--- src/rtl/alu_pkg.sv ---
// Shared op codes, FSM state encoding and flag payload for the sequential ALU.
package alu_pkg;

  localparam int unsigned OP_W = 4;

  localparam logic [OP_W-1:0] OP_AND  = 4'b0000;
  localparam logic [OP_W-1:0] OP_OR   = 4'b0001;
  localparam logic [OP_W-1:0] OP_ADD  = 4'b0010;
  localparam logic [OP_W-1:0] OP_SUB  = 4'b0110;
  localparam logic [OP_W-1:0] OP_SLT  = 4'b0111;
  localparam logic [OP_W-1:0] OP_NOR  = 4'b1100;
  localparam logic [OP_W-1:0] OP_MUL  = 4'b1000;
  localparam logic [OP_W-1:0] OP_DIVU = 4'b1001;

  typedef enum logic [1:0] {
    S_IDLE = 2'd0,
    S_MUL  = 2'd1,
    S_DIV  = 2'd2,
    S_DONE = 2'd3
  } state_e;

  typedef struct packed {
    logic zero;
    logic carry;
    logic overflow;
    logic illegal;
  } alu_flags_t;

endpackage

--- src/rtl/alu_core_comb.sv ---
// Combinational logic/add/sub/SLT unit with status flags; unknown ops flag illegal.
module alu_core_comb
  import alu_pkg::*;
#(
  parameter int unsigned WIDTH = 24
) (
  input  logic [WIDTH-1:0] a_i,
  input  logic [WIDTH-1:0] b_i,
  input  logic [OP_W-1:0]  op_i,
  output logic [WIDTH-1:0] result_c,
  output alu_flags_t       flags_c
);

  localparam int unsigned SW = WIDTH + 1;

  logic             sub;
  logic [WIDTH-1:0] b_eff;
  logic [WIDTH:0]   sum;
  logic             ovf;

  // SLT shares the subtractor so its sign test survives overflow.
  assign sub   = (op_i == OP_SUB) || (op_i == OP_SLT);
  assign b_eff = sub ? ~b_i : b_i;
  assign sum   = {1'b0, a_i} + {1'b0, b_eff} + SW'(sub);
  assign ovf   = (a_i[WIDTH-1] == b_eff[WIDTH-1]) && (sum[WIDTH-1] != a_i[WIDTH-1]);

  always_comb begin
    result_c = '0;
    flags_c  = '0;
    case (op_i)
      OP_AND: result_c = a_i & b_i;
      OP_OR:  result_c = a_i | b_i;
      OP_NOR: result_c = ~(a_i | b_i);
      OP_ADD, OP_SUB: begin
        result_c         = sum[WIDTH-1:0];
        flags_c.carry    = sum[WIDTH];
        flags_c.overflow = ovf;
      end
      OP_SLT: result_c = WIDTH'(sum[WIDTH-1] ^ ovf);
      default: flags_c.illegal = 1'b1;
    endcase
    flags_c.zero = !flags_c.illegal && (result_c == '0);
  end

endmodule

--- src/rtl/alu_seq.sv ---
// Sequential ALU: valid/ready wrapper around alu_core_comb with shift-add multiply.
// Define ALU_DIV_EN to add the unsigned restoring divide (op DIVU).
module alu_seq
  import alu_pkg::*;
#(
  parameter int unsigned WIDTH = 24,
  parameter int unsigned CNT_W = 5
) (
  input  logic             clk,
  input  logic             rst_n,
  input  logic             in_valid,
  output logic             in_ready,
  input  logic [WIDTH-1:0] a,
  input  logic [WIDTH-1:0] b,
  input  logic [OP_W-1:0]  op,
  output logic             out_valid,
  input  logic             out_ready,
  output logic [WIDTH-1:0] result,
  output logic             zero,
  output logic             carry,
  output logic             overflow,
  output logic             illegal
);

  localparam int unsigned DW = 2 * WIDTH;

  state_e           state_q, state_d;
  logic [CNT_W-1:0] cnt_q, cnt_d;
  logic [DW-1:0]    acc_q, acc_d;
  logic [DW-1:0]    mcand_q, mcand_d;
  logic [WIDTH-1:0] mplier_q, mplier_d;
  logic [WIDTH-1:0] result_q, result_d;
  alu_flags_t       flags_q, flags_d;
  logic             out_valid_q;
  logic             in_ready_q;

  logic [WIDTH-1:0] core_result;
  alu_flags_t       core_flags;
  logic [DW-1:0]    prod;
  logic             last_step;

  alu_core_comb #(.WIDTH(WIDTH)) u_core (
    .a_i      (a),
    .b_i      (b),
    .op_i     (op),
    .result_c (core_result),
    .flags_c  (core_flags)
  );

  // One shift-add step; on the final step this is the full product.
  assign prod      = acc_q + (mplier_q[0] ? mcand_q : '0);
  assign last_step = (cnt_q == CNT_W'(WIDTH - 1));

`ifdef ALU_DIV_EN
  logic [WIDTH-1:0] rem_q, rem_d;
  logic [WIDTH:0]   rem_sh, rem_diff;
  logic [WIDTH-1:0] rem_next, quo_next;
  logic             div_by_zero;

  // Restoring divide: mplier holds dividend bits shifting out and quotient bits shifting in.
  assign rem_sh      = {rem_q, mplier_q[WIDTH-1]};
  assign rem_diff    = rem_sh - {1'b0, mcand_q[WIDTH-1:0]};
  assign rem_next    = rem_diff[WIDTH] ? rem_sh[WIDTH-1:0] : rem_diff[WIDTH-1:0];
  assign quo_next    = {mplier_q[WIDTH-2:0], ~rem_diff[WIDTH]};
  assign div_by_zero = (mcand_q[WIDTH-1:0] == '0);
`endif

  always_comb begin
    state_d  = state_q;
    cnt_d    = cnt_q;
    acc_d    = acc_q;
    mcand_d  = mcand_q;
    mplier_d = mplier_q;
    result_d = result_q;
    flags_d  = flags_q;
`ifdef ALU_DIV_EN
    rem_d    = rem_q;
`endif
    case (state_q)
      S_IDLE: begin
        if (in_valid && in_ready_q) begin
          if (op == OP_MUL) begin
            acc_d    = '0;
            mcand_d  = DW'(a);
            mplier_d = b;
            cnt_d    = '0;
            state_d  = S_MUL;
          end
`ifdef ALU_DIV_EN
          else if (op == OP_DIVU) begin
            rem_d    = '0;
            mcand_d  = DW'(b);
            mplier_d = a;
            cnt_d    = '0;
            state_d  = S_DIV;
          end
`endif
          else begin
            result_d = core_result;
            flags_d  = core_flags;
            state_d  = S_DONE;
          end
        end
      end
      S_MUL: begin
        acc_d    = prod;
        mcand_d  = mcand_q << 1;
        mplier_d = mplier_q >> 1;
        cnt_d    = cnt_q + CNT_W'(1);
        if (last_step) begin
          result_d       = prod[WIDTH-1:0];
          flags_d        = '0;
          flags_d.carry  = |prod[DW-1:WIDTH];
          flags_d.zero   = (prod[WIDTH-1:0] == '0);
          state_d        = S_DONE;
        end
      end
`ifdef ALU_DIV_EN
      S_DIV: begin
        rem_d    = rem_next;
        mplier_d = quo_next;
        cnt_d    = cnt_q + CNT_W'(1);
        if (last_step) begin
          flags_d = '0;
          if (div_by_zero) begin
            result_d         = '1;
            flags_d.overflow = 1'b1;
          end else begin
            result_d      = quo_next;
            flags_d.carry = (rem_next != '0);
            flags_d.zero  = (quo_next == '0);
          end
          state_d = S_DONE;
        end
      end
`endif
      S_DONE: begin
        if (out_ready) begin
          state_d = S_IDLE;
        end
      end
      default: state_d = S_IDLE;
    endcase
  end

  always_ff @(posedge clk or negedge rst_n) begin
    if (!rst_n) begin
      state_q     <= S_IDLE;
      cnt_q       <= '0;
      acc_q       <= '0;
      mcand_q     <= '0;
      mplier_q    <= '0;
      result_q    <= '0;
      flags_q     <= '0;
      out_valid_q <= 1'b0;
      in_ready_q  <= 1'b1;
`ifdef ALU_DIV_EN
      rem_q       <= '0;
`endif
    end else begin
      state_q     <= state_d;
      cnt_q       <= cnt_d;
      acc_q       <= acc_d;
      mcand_q     <= mcand_d;
      mplier_q    <= mplier_d;
      result_q    <= result_d;
      flags_q     <= flags_d;
      out_valid_q <= (state_d == S_DONE);
      in_ready_q  <= (state_d == S_IDLE);
`ifdef ALU_DIV_EN
      rem_q       <= rem_d;
`endif
    end
  end

  assign in_ready  = in_ready_q;
  assign out_valid = out_valid_q;
  assign result    = result_q;
  assign zero      = flags_q.zero;
  assign carry     = flags_q.carry;
  assign overflow  = flags_q.overflow;
  assign illegal   = flags_q.illegal;

endmodule

--- config.mk ---
export PLATFORM = asap7
export DESIGN_NAME = alu_seq
export DESIGN_NICKNAME = d
export VERILOG_FILES = /design/src/rtl/alu_pkg.sv /design/src/rtl/alu_core_comb.sv /design/src/rtl/alu_seq.sv
export SDC_FILE = /design/constraint.sdc
export NUM_CORES = 1
export LEC_CHECK = 0
export ABC_AREA = 1
export BUFFER_PORTS_ARGS = -buffer_cell BUFx2_ASAP7_75t_R
export CORE_UTILIZATION = 40
export CORNER = WC
export CTS_CLUSTER_DIAMETER = 15
export DETAILED_ROUTE_END_ITERATION = 7
export PLACE_DENSITY = 0.62
export RECOVER_POWER = 100
export SLEW_MARGIN = 0
export SYNTH_ARGS = -nofsm -noshare
export SYNTH_HDL_FRONTEND = slang
export SYNTH_HIERARCHICAL = 1
export SYNTH_MINIMUM_KEEP_SIZE = 0
export SYNTH_SLANG_ARGS = --single-unit
--- constraint.sdc ---
# times in ps, capacitances in fF
create_clock -name clk -period 782 [get_ports clk]
set_input_delay 39.1 -clock clk [delete_from_list [all_inputs] [get_ports clk]]
set_output_delay 39.1 -clock clk [all_outputs]
set_load 3 [all_outputs]
# Word-level counts from Yosys, hierarchy flattened
# Cells that the tools add are included.
# Widths: inputs -> output; s select.
word_totals:
  reg_bits: 157
  inputBits: 56
op_classes:
  n_addsub: 4
  eq_ne: 16
  mux: 30
  n_bitwise: 5
  n_reduce_logical: 15
ops:
  columns: ["cell", "count"]
  rows:
  - ["$mux 48", 5]
  - ["$pmux 48 s2", 2]
  - ["$mux 24", 6]
  - ["$pmux 24 s5", 1]
  - ["$pmux 24 s2", 2]
  - ["$add 48x48->48", 1]
  - ["$logic_not 24->1", 2]
  - ["$not 24->24", 2]
  - ["$add 24x24->25", 1]
  - ["$add 25x1->25", 1]
  - ["$and 24x24->24", 1]
  - ["$or 24x24->24", 1]
  - ["$reduce_or 24->1", 1]
  - ["$mux 4", 3]
  - ["$mux 2", 5]
  - ["$mux 5", 2]
  - ["$pmux 5 s2", 1]
  - ["$eq 4x3->1 const B", 2]
  - ["$eq 4x4->1 const B", 2]
  - ["$ne 2x2->1 const B", 4]
  - ["$pmux 4 s2", 1]
  - ["$pmux 2 s3", 1]
  - ["$reduce_or 6->1", 1]
  - ["$add 5x1->5 const B", 1]
  - ["17 further kinds", 21]

# Depth between registers and ports, before layout
# Gate-level depths: netlist of the first run.
logic_depth:
  depth_word: 14
  ltp_mapped: 21
  depth_no_buf: 19

# Cells and area by module
# The synthesis of the first run kept the hierarchy.
by_module_without_submodules:
  columns: ["mod", "instances", "cells_each", "area_per_inst_um2"]
  rows:
  - ["alu_seq", 1, 1537, 189.569]
  - ["alu_core_comb", 1, 649, 61.178]

# Least setup slack after synthesis of the first run
# No wires, ideal clock.
synth_timing:
  path_type: "register to register"
  from: "register mplier_q[0]"
  to: "register flags_q (netlist bit carry)"
  setup_time_ps: 35.7
  arrival_ps: 661.4
  t_required_ps: 746.3
  setup_slack_ps: 84.9
  path_stages_with_launch: 21
  n_path_buf: 3
  synth_period_minus_slack_ps: 697.1
  path_cell_list: "DFFASRHQNx1 BUFx12f BUFx12f BUFx12f NOR2x1 NAND2x2 FAx1 INVx1 NOR2x1 NAND2x1 AOI21x1 NAND2x1 AOI21x1 NOR2x1 XOR2x2 NOR2x1 NAND2x1 NOR3x1 NAND2x1 OAI21x1 NAND2x2"
synth_via:
  elab_chain_cells: 5
synth_lines:
  columns: ["item", "line_no", "rtl"]
  rows:
  - ["start, declared", "alu_seq.sv:31", "logic [WIDTH-1:0] mplier_q, mplier_d;"]
  - ["start signal, assigned", "alu_seq.sv:165", "mplier_q <= mplier_d;"]
  - ["$mux 48", "alu_seq.sv:51", "assign prod = acc_q + (mplier_q[0] ? mcand_q : '0);"]
  - ["$add 48x48->48", "alu_seq.sv:51", null]
  - ["$reduce_or 24->1", "alu_seq.sv:113", "flags_d.carry = |prod[DW-1:WIDTH];"]
  - ["$mux 4", "alu_seq.sv:110", "if (last_step) begin"]
  - ["$pmux 4 s2", "alu_seq.sv:79", "case (state_q)"]
  - ["end signal, assigned", "alu_seq.sv:167", "flags_q <= flags_d;"]
  - ["end, declared", "alu_seq.sv:33", "alu_flags_t flags_q, flags_d;"]
# No other way between the ends. The select of a mux whose other input is x is not followed.
# A chain may end at the register's enable or synchronous reset.

# Worst setup path after layout of the first run
# Same ends and word-level chain as after synthesis.

==> flow_summary.ini, run 1 <==
[place]
portBuffers = 85
gp_congestion = 0.584
hpwl_mm = 4.88
dpl_cell_area_sq_um = 262

[floorplan]
die_area_sq_um = 731
initial_core_util = 0.404
fp-row-count = 92
io_pins = 86
core_sq_um = 621
die_h_um = 27.0
die_width_um = 27.0

[routing]
drt_iter0_markers = 393
viasPerCell = 7.32
ant_nets = 0
drt_wl_total_mm = 6.15
wire_per_inst_um = 2.32
firstDrtPassIters = 4
dr_wl_m3_mm = 3.21
drcViolationCount = 0
vias = 19413
route.m4.wl_um = 446
wl_m2_mm = 2.39

[cts]
numClockSinks = 156
htreeDepth = 4
clock_latency_ps = 124
cts_buffers = 17
cts_root_buf = BUFx8
cts_tree = built
clk_pin_slew_ps = 21
clock_path_buffers = 2

[global_route]
grt-ovfl-total = 0
grt_pass1_vias = 18030
m2_usage = 0.237
grt_usage = 0.103
top_usage_layer = M2
m4_usage = 0.0210
grt_pass1_wl_mm = 9.54
grt_use_m3 = 0.219
grt_max_degree = 86

[critical_path]
crit_family = simple AND/OR/NAND/NOR gates
arrival_ps = 825
r2r_cells = 17
worst_setup_path_start_kind = register
crit_buf_inv = 2
reg2reg_slack_ps = 38
path_cells = BUFx6f -> BUFx6f -> NOR2x1 -> NAND2x1 -> NAND2x1 -> NOR2x2 -> NAND2x2 -> OAI21x1 -> AOI21x1 -> OAI21x1 -> AOI21x1 -> XOR2x2 -> NAND2x1 -> NOR3x1 -> NAND2x1 -> OAI21x1 -> NAND2x2
cp.required_ps = 864
max_stage_delay_ps = 91
cp-end-kind = register
path_common_cell = NAND2x1
crit_slowest_cell = DFFASRHQNx1
timing.rr.end = carry$_DFFE_PN0P_
critPathMaxFanout = 15
critPathKind = reg2reg
r2r-start = mplier_q[0]$_DFFE_PN0P_

[sta]
finalHoldViolCount = 0
finalMaxSlewViolations = 133
rsz0062_at_grt = false
finalSetupViolations = 0
fmax_mhz = 1340
final.period_utilization = 0.951
clock-skew-final_ps = 14.0
worst_pin_slew_ps = 611
max_slew_margin = -0.910
finalSetupTns_ps = 0
period_minus_slack_ps = 744

[power]
pwr-share-comb = 0.729
p_int_w = 0.00113
power_w = 0.00229
swShare = 0.504
clkPwrFrac = 0.099
ir_worst_vdd_mv = 3.45
p_seq_frac = 0.172
leakagePower_nw = 2620
power.switching_w = 0.00116
power_density_nw_per_um2 = 8300

[cells_and_area]
nets = 2513
n_antenna_cell = 0
drive_gt1_frac = 0.228
area_growth_pct = 10.2
layout_common_cells = INVx1 (399), NOR2x1 (235), BUFx2 (211)
fin_area_sq_um = 276
final_common_cell = INVx1

[synthesis]
yosysWarnings = 33
synth.ff_latch_count = 156
yosysSeqAreaShare = 0.236
yosysUniqueCellTypes = 42
syn_inst = 2186
syn_area_per_cell_sq_um = 0.115
syn-cell-area_sq_um = 251

[worst_hold_path]
hp-class = in2reg
whs_path_depth = 5
hold_end = out_valid$_DFF_PN0_
worstHoldStart = out_ready

[run_status]
status = finished with violations
violations = max-slew violations

[job]
maxCapViolCount = 0
## worst reg2reg max path, stage delays in order, from the launching register on
cell         delay, ps
DFFASRHQNx1         91
BUFx6f              48
BUFx6f              51
NOR2x1              31
NAND2x1             34
NAND2x1             60
NOR2x2              43
NAND2x2             30
OAI21x1             33
AOI21x1             47
OAI21x1             38
AOI21x1             31
XOR2x2              53
NAND2x1             25
NOR3x1              25
NAND2x1             27
OAI21x1             23
NAND2x2             17
## routing by layer
layer | vias to the layer above | share of wire
M1 | 7484 | -
M2 | 10920 | 0.39
M3 | 917 | 0.52
M4 | 92 | 0.072
M5 | 0 | 0.016
M6 | 0 | 0
M7 | - | 0
## how the worst max path moves through the flow
stage	startpoint	end	slack, ps	depth (start not counted)
2_1_floorplan	mplier_q[0]$_DFFE_PN0P_	carry$_DFFE_PN0P_	85	20
3_3_place_gp	op[2]	zero$_DFFE_PN0P_	37	20
3_5_place_dp	op[2]	zero$_DFFE_PN0P_	30	20
4_1_cts	mplier_q[0]$_DFFE_PN0P_	carry$_DFFE_PN0P_	36	19
5_1_grt	mplier_q[0]$_DFFE_PN0P_	carry$_DFFE_PN0P_	11	17
6_report	mplier_q[0]$_DFFE_PN0P_	carry$_DFFE_PN0P_	38	17
## power groups by stage
stage          Sequential, W  Combinational (W)  Clock, W
2_1_floorplan       0.000390            0.00150         0
3_5_place_dp        0.000399            0.00166         0
5_1_grt             0.000401            0.00176  0.000235
3_3_place_gp        0.000398            0.00165         0
6_report            0.000395            0.00167  0.000226
4_1_cts             0.000395            0.00168  0.000228
## timing repair
| item | in CTS | in global routing |
|---|---|---|
| hold endpoints to repair | 97 | 1 |
| hold buffers | 103 | 1 |
| setup buffers | 0 | 0 |
| endpoints found under the setup margin | 0 | 1 |
## state kept, by name, summed over array words and instances, names as in the netlist
name,cells
zero,1
acc_q,48
illegal,1
in_ready,1
carry,1
overflow,1
mplier_q,24
cnt_q,5
result,24
state_q,1
mcand_q,48
out_valid,1
## final cells by class
class                      instances  area, sq um
tie                              156         6.82
sequential                       156         59.1
fill                            3219          345
timing repair buffer             222         16.8
multi-input combinational       1486          162
tap                              184         5.37
clock inverter                    12         1.72
clock buffer                      20         5.83
inverter                         416         18.5
## cells in the mapped netlist, drive strengths merged
cell type / n / area (sq um)
OAI22: 4 / 0.583
OR3: 34 / 2.97
OA21: 57 / 5.82
NOR3: 46 / 7.77
TIEHI: 1 / 0.0437
NOR2: 261 / 24.4
OR4: 3 / 0.306
AND4: 3 / 0.306
AOI21: 173 / 20.2
AND3: 62 / 5.44
FA: 2 / 0.408
AO21: 115 / 10.1
OA211: 2 / 0.233
AO32: 56 / 6.53
AND2: 76 / 6.82
OAI21: 192 / 22.4
DFFASRHQN: 156 / 59.1
AO22: 4 / 0.525
BUF: 127 / 10.9
AOI211: 2 / 0.350
MAJ: 1 / 0.131
XNOR2: 7 / 1.12
NAND3: 16 / 2.57
INV: 416 / 18.4
XOR2: 74 / 11.9
OA22: 21 / 3.06
AO221: 47 / 6.85
NAND2: 226 / 21.2
AO31: 1 / 0.233
OR2: 1 / 0.0875
## through the flow
stage / util / cells / hold WS [ps] / setup WS (ps)
final: 0.445 / 2652 / 6.77 / 38.5
after global routing: 0.445 / 2652 / 4.16 / 11.4
after CTS: 0.446 / 2651 / 2.81 / 35.8
after detailed placement: 0.421 / 2516 / 59.3 / 30.0
after global placement: 0.421 / 2516 / 59.7 / 37.4
after floorplan: - / 2341 / -3.74 / 84.9
## logic make-up after synthesis
family          share of synthesized area
simple gates                        0.287
compound gates                      0.306
buf+inv                             0.117
flops                               0.236
xor+xnor                           0.0519
fa+ha+maj                         0.00215
other cells                      0.000174
Power figures use the tool's default switching activity.
==> inputs of run 2 (changes only) <==
--- a/config.mk
+++ b/config.mk
@@ -6,12 +6,12 @@
 export NUM_CORES = 1
 export LEC_CHECK = 0
 export ABC_AREA = 1
-export BUFFER_PORTS_ARGS = -buffer_cell BUFx2_ASAP7_75t_R
 export CORE_UTILIZATION = 40
 export CORNER = WC
 export CTS_CLUSTER_DIAMETER = 15
 export DETAILED_ROUTE_END_ITERATION = 7
-export PLACE_DENSITY = 0.62
+export DONT_BUFFER_PORTS = 1
+export PLACE_DENSITY = 0.61
 export RECOVER_POWER = 100
 export SLEW_MARGIN = 0
 export SYNTH_ARGS = -nofsm -noshare
==> constraint.sdc (replaced) <==
# times in ps, capacitances in fF
create_clock -name clk -period 782 [get_ports clk]
set_input_delay 78.2 -clock clk [delete_from_list [all_inputs] [get_ports clk]]
set_output_delay 78.2 -clock clk [all_outputs]
set_load 3 [all_outputs]
==> flow_summary.ini, run 2 (same netlist as run 1, synthesis figures left out) <==
[cts]
clock_path_buffers = 2
clk_pin_slew_ps = 22
cts_root_buf = BUFx8
cts_tree = built
htreeDepth = 4
numClockSinks = 156
cts_buffers = 17
clock_latency_ps = 125

[global_route]
grt-ovfl-total = 0
grt_pass1_wl_mm = 9.60
grt_usage = 0.104
grt_pass1_vias = 17501
grt_max_degree = 157

[critical_path]
arrival_ps = 834
critPathKind = reg2reg
cp.required_ps = 871
critPathMaxFanout = 9
cp-end-kind = register
r2r-start = mplier_q[0]$_DFFE_PN0P_
worst_setup_path_start_kind = register
critPathLaunch = mplier_q[0]$_DFFE_PN0P_

[cells_and_area]
n_antenna_cell = 0
final_common_cell = INVx1
drive_gt1_frac = 0.201
area_growth_pct = 7.93
fin_area_sq_um = 271
nets = 2429
layout_common_cells = INVx1 (400), NOR2x1 (236), NAND2x1 (202)
utilization = 0.436
reg_top3 = acc_q x48, mcand_q x48

[sta]
final.period_utilization = 0.952
fmax_mhz = 1340
max_slew_margin = -0.277
setup_ws_ps = 37.2
finalSetupViolations = 0
rsz0062_at_grt = false
finalHoldViolCount = 0
finalMaxSlewViolations = 224
period_minus_slack_ps = 745
worst_pin_slew_ps = 408
clock-skew-final_ps = 13.8
timing.hold.ws_ps = 13.5
finalSetupTns_ps = 0

[routing]
wl_m2_mm = 2.40
drt_iter0_markers = 388
vias = 19318
viasPerCell = 7.52
drcViolationCount = 0
dr_wl_m3_mm = 3.19
drt_wl_total_mm = 6.25
ant_nets = 0
wire_per_inst_um = 2.43
firstDrtPassIters = 4
route.m4.wl_um = 534

[power]
power_density_nw_per_um2 = 8580
leakagePower_nw = 2530
ir_worst_vdd_mv = 2.81

[floorplan]
core_sq_um = 621
die_area_sq_um = 731
initial_core_util = 0.404
fp-row-count = 92
die_width_um = 27.0
io_pins = 86
die_h_um = 27.0

[job]
maxCapViolCount = 0

[place]
gp_congestion = 0.600
dpl_cell_area_sq_um = 255
portBuffers = 0
place_ws_ps = 6.15
hpwl_mm = 4.87

[worst_hold_path]
worstHoldStart = b[23]
hp-class = in2reg

[run_status]
violations = max-slew violations
status = finished with violations
[run 2: final cells by class]
| class | instances | area, sq um |
|---|---|---|
| fill | 3275 | 350 |
| multi-input combinational | 1486 | 162 |
| sequential | 156 | 59.1 |
| inverter | 416 | 18.5 |
| timing repair buffer | 138 | 10.6 |
| tie | 156 | 6.82 |
| tap | 184 | 5.37 |
| clock buffer | 17 | 5.31 |
| clock inverter | 15 | 2.81 |
[run 2: per-stage QoR]
stage | cells | total power (W)
after floorplan | 2341 | 0.00189
after global placement | 2430 | 0.00203
after detailed placement | 2430 | 0.00204
after CTS | 2563 | 0.00233
after global routing | 2568 | 0.00243
final | 2568 | 0.00232
[run 2: worst paths after layout]
path / cells after the start / slack, ps / endpoint
worst max-delay path: 17 / 37 / carry$_DFFE_PN0P_
worst min-delay path: 3 / 13 / mplier_q[23]$_DFFE_PN0P_
worst max register to register: 17 / 37 / carry$_DFFE_PN0P_
worst min register to register: 1 / 86 / acc_q[37]$_DFFE_PN0P_
max in group asynchronous: 5 / 128 / in_ready$_DFF_PN1_
min in group asynchronous: 3 / 30 / acc_q[46]$_DFFE_PN0P_
[run 2: worst max-delay path: stages, from the launching register on]
cell and delay, ps:
DFFASRHQNx1 117, BUFx6f 51, BUFx2 52, NOR2x1 39, XOR2x2 61, NAND2x1 39
INVx1 27, NAND2x1 31, OAI21x1 26, AOI21x1 27, OAI21x1 38, XOR2x2 65
NOR2x1 20, NAND2x1 24, NOR3x1 29, NAND2x1 23, OAI21x1 23, NAND2x2 18
[run 2: timing repair]
action / in CTS / in global routing
setup buffers: 0 / 0
hold buffers: 101 / 3
endpoints found under the hold margin: 207 / 47
[run 2: power breakdown]
group / total, W / leakage (nW) / switching (W) / internal, W
registers: 0.000395 / 379 / 0.0000624 / 0.000332
clock network: 0.000221 / 143 / 0.0000952 / 0.000125
logic: 0.00171 / 2000 / 0.00101 / 0.000696
[run 2: routing by layer]
metal | vias up | part of all wire | track usage
M7 | - | 0 | 0
M6 | 0 | 0 | 0
M5 | 0 | 0.020 | 0.0198
M4 | 104 | 0.085 | 0.0275
M3 | 1011 | 0.51 | 0.218
M2 | 10888 | 0.38 | 0.238
M1 | 7315 | - | -
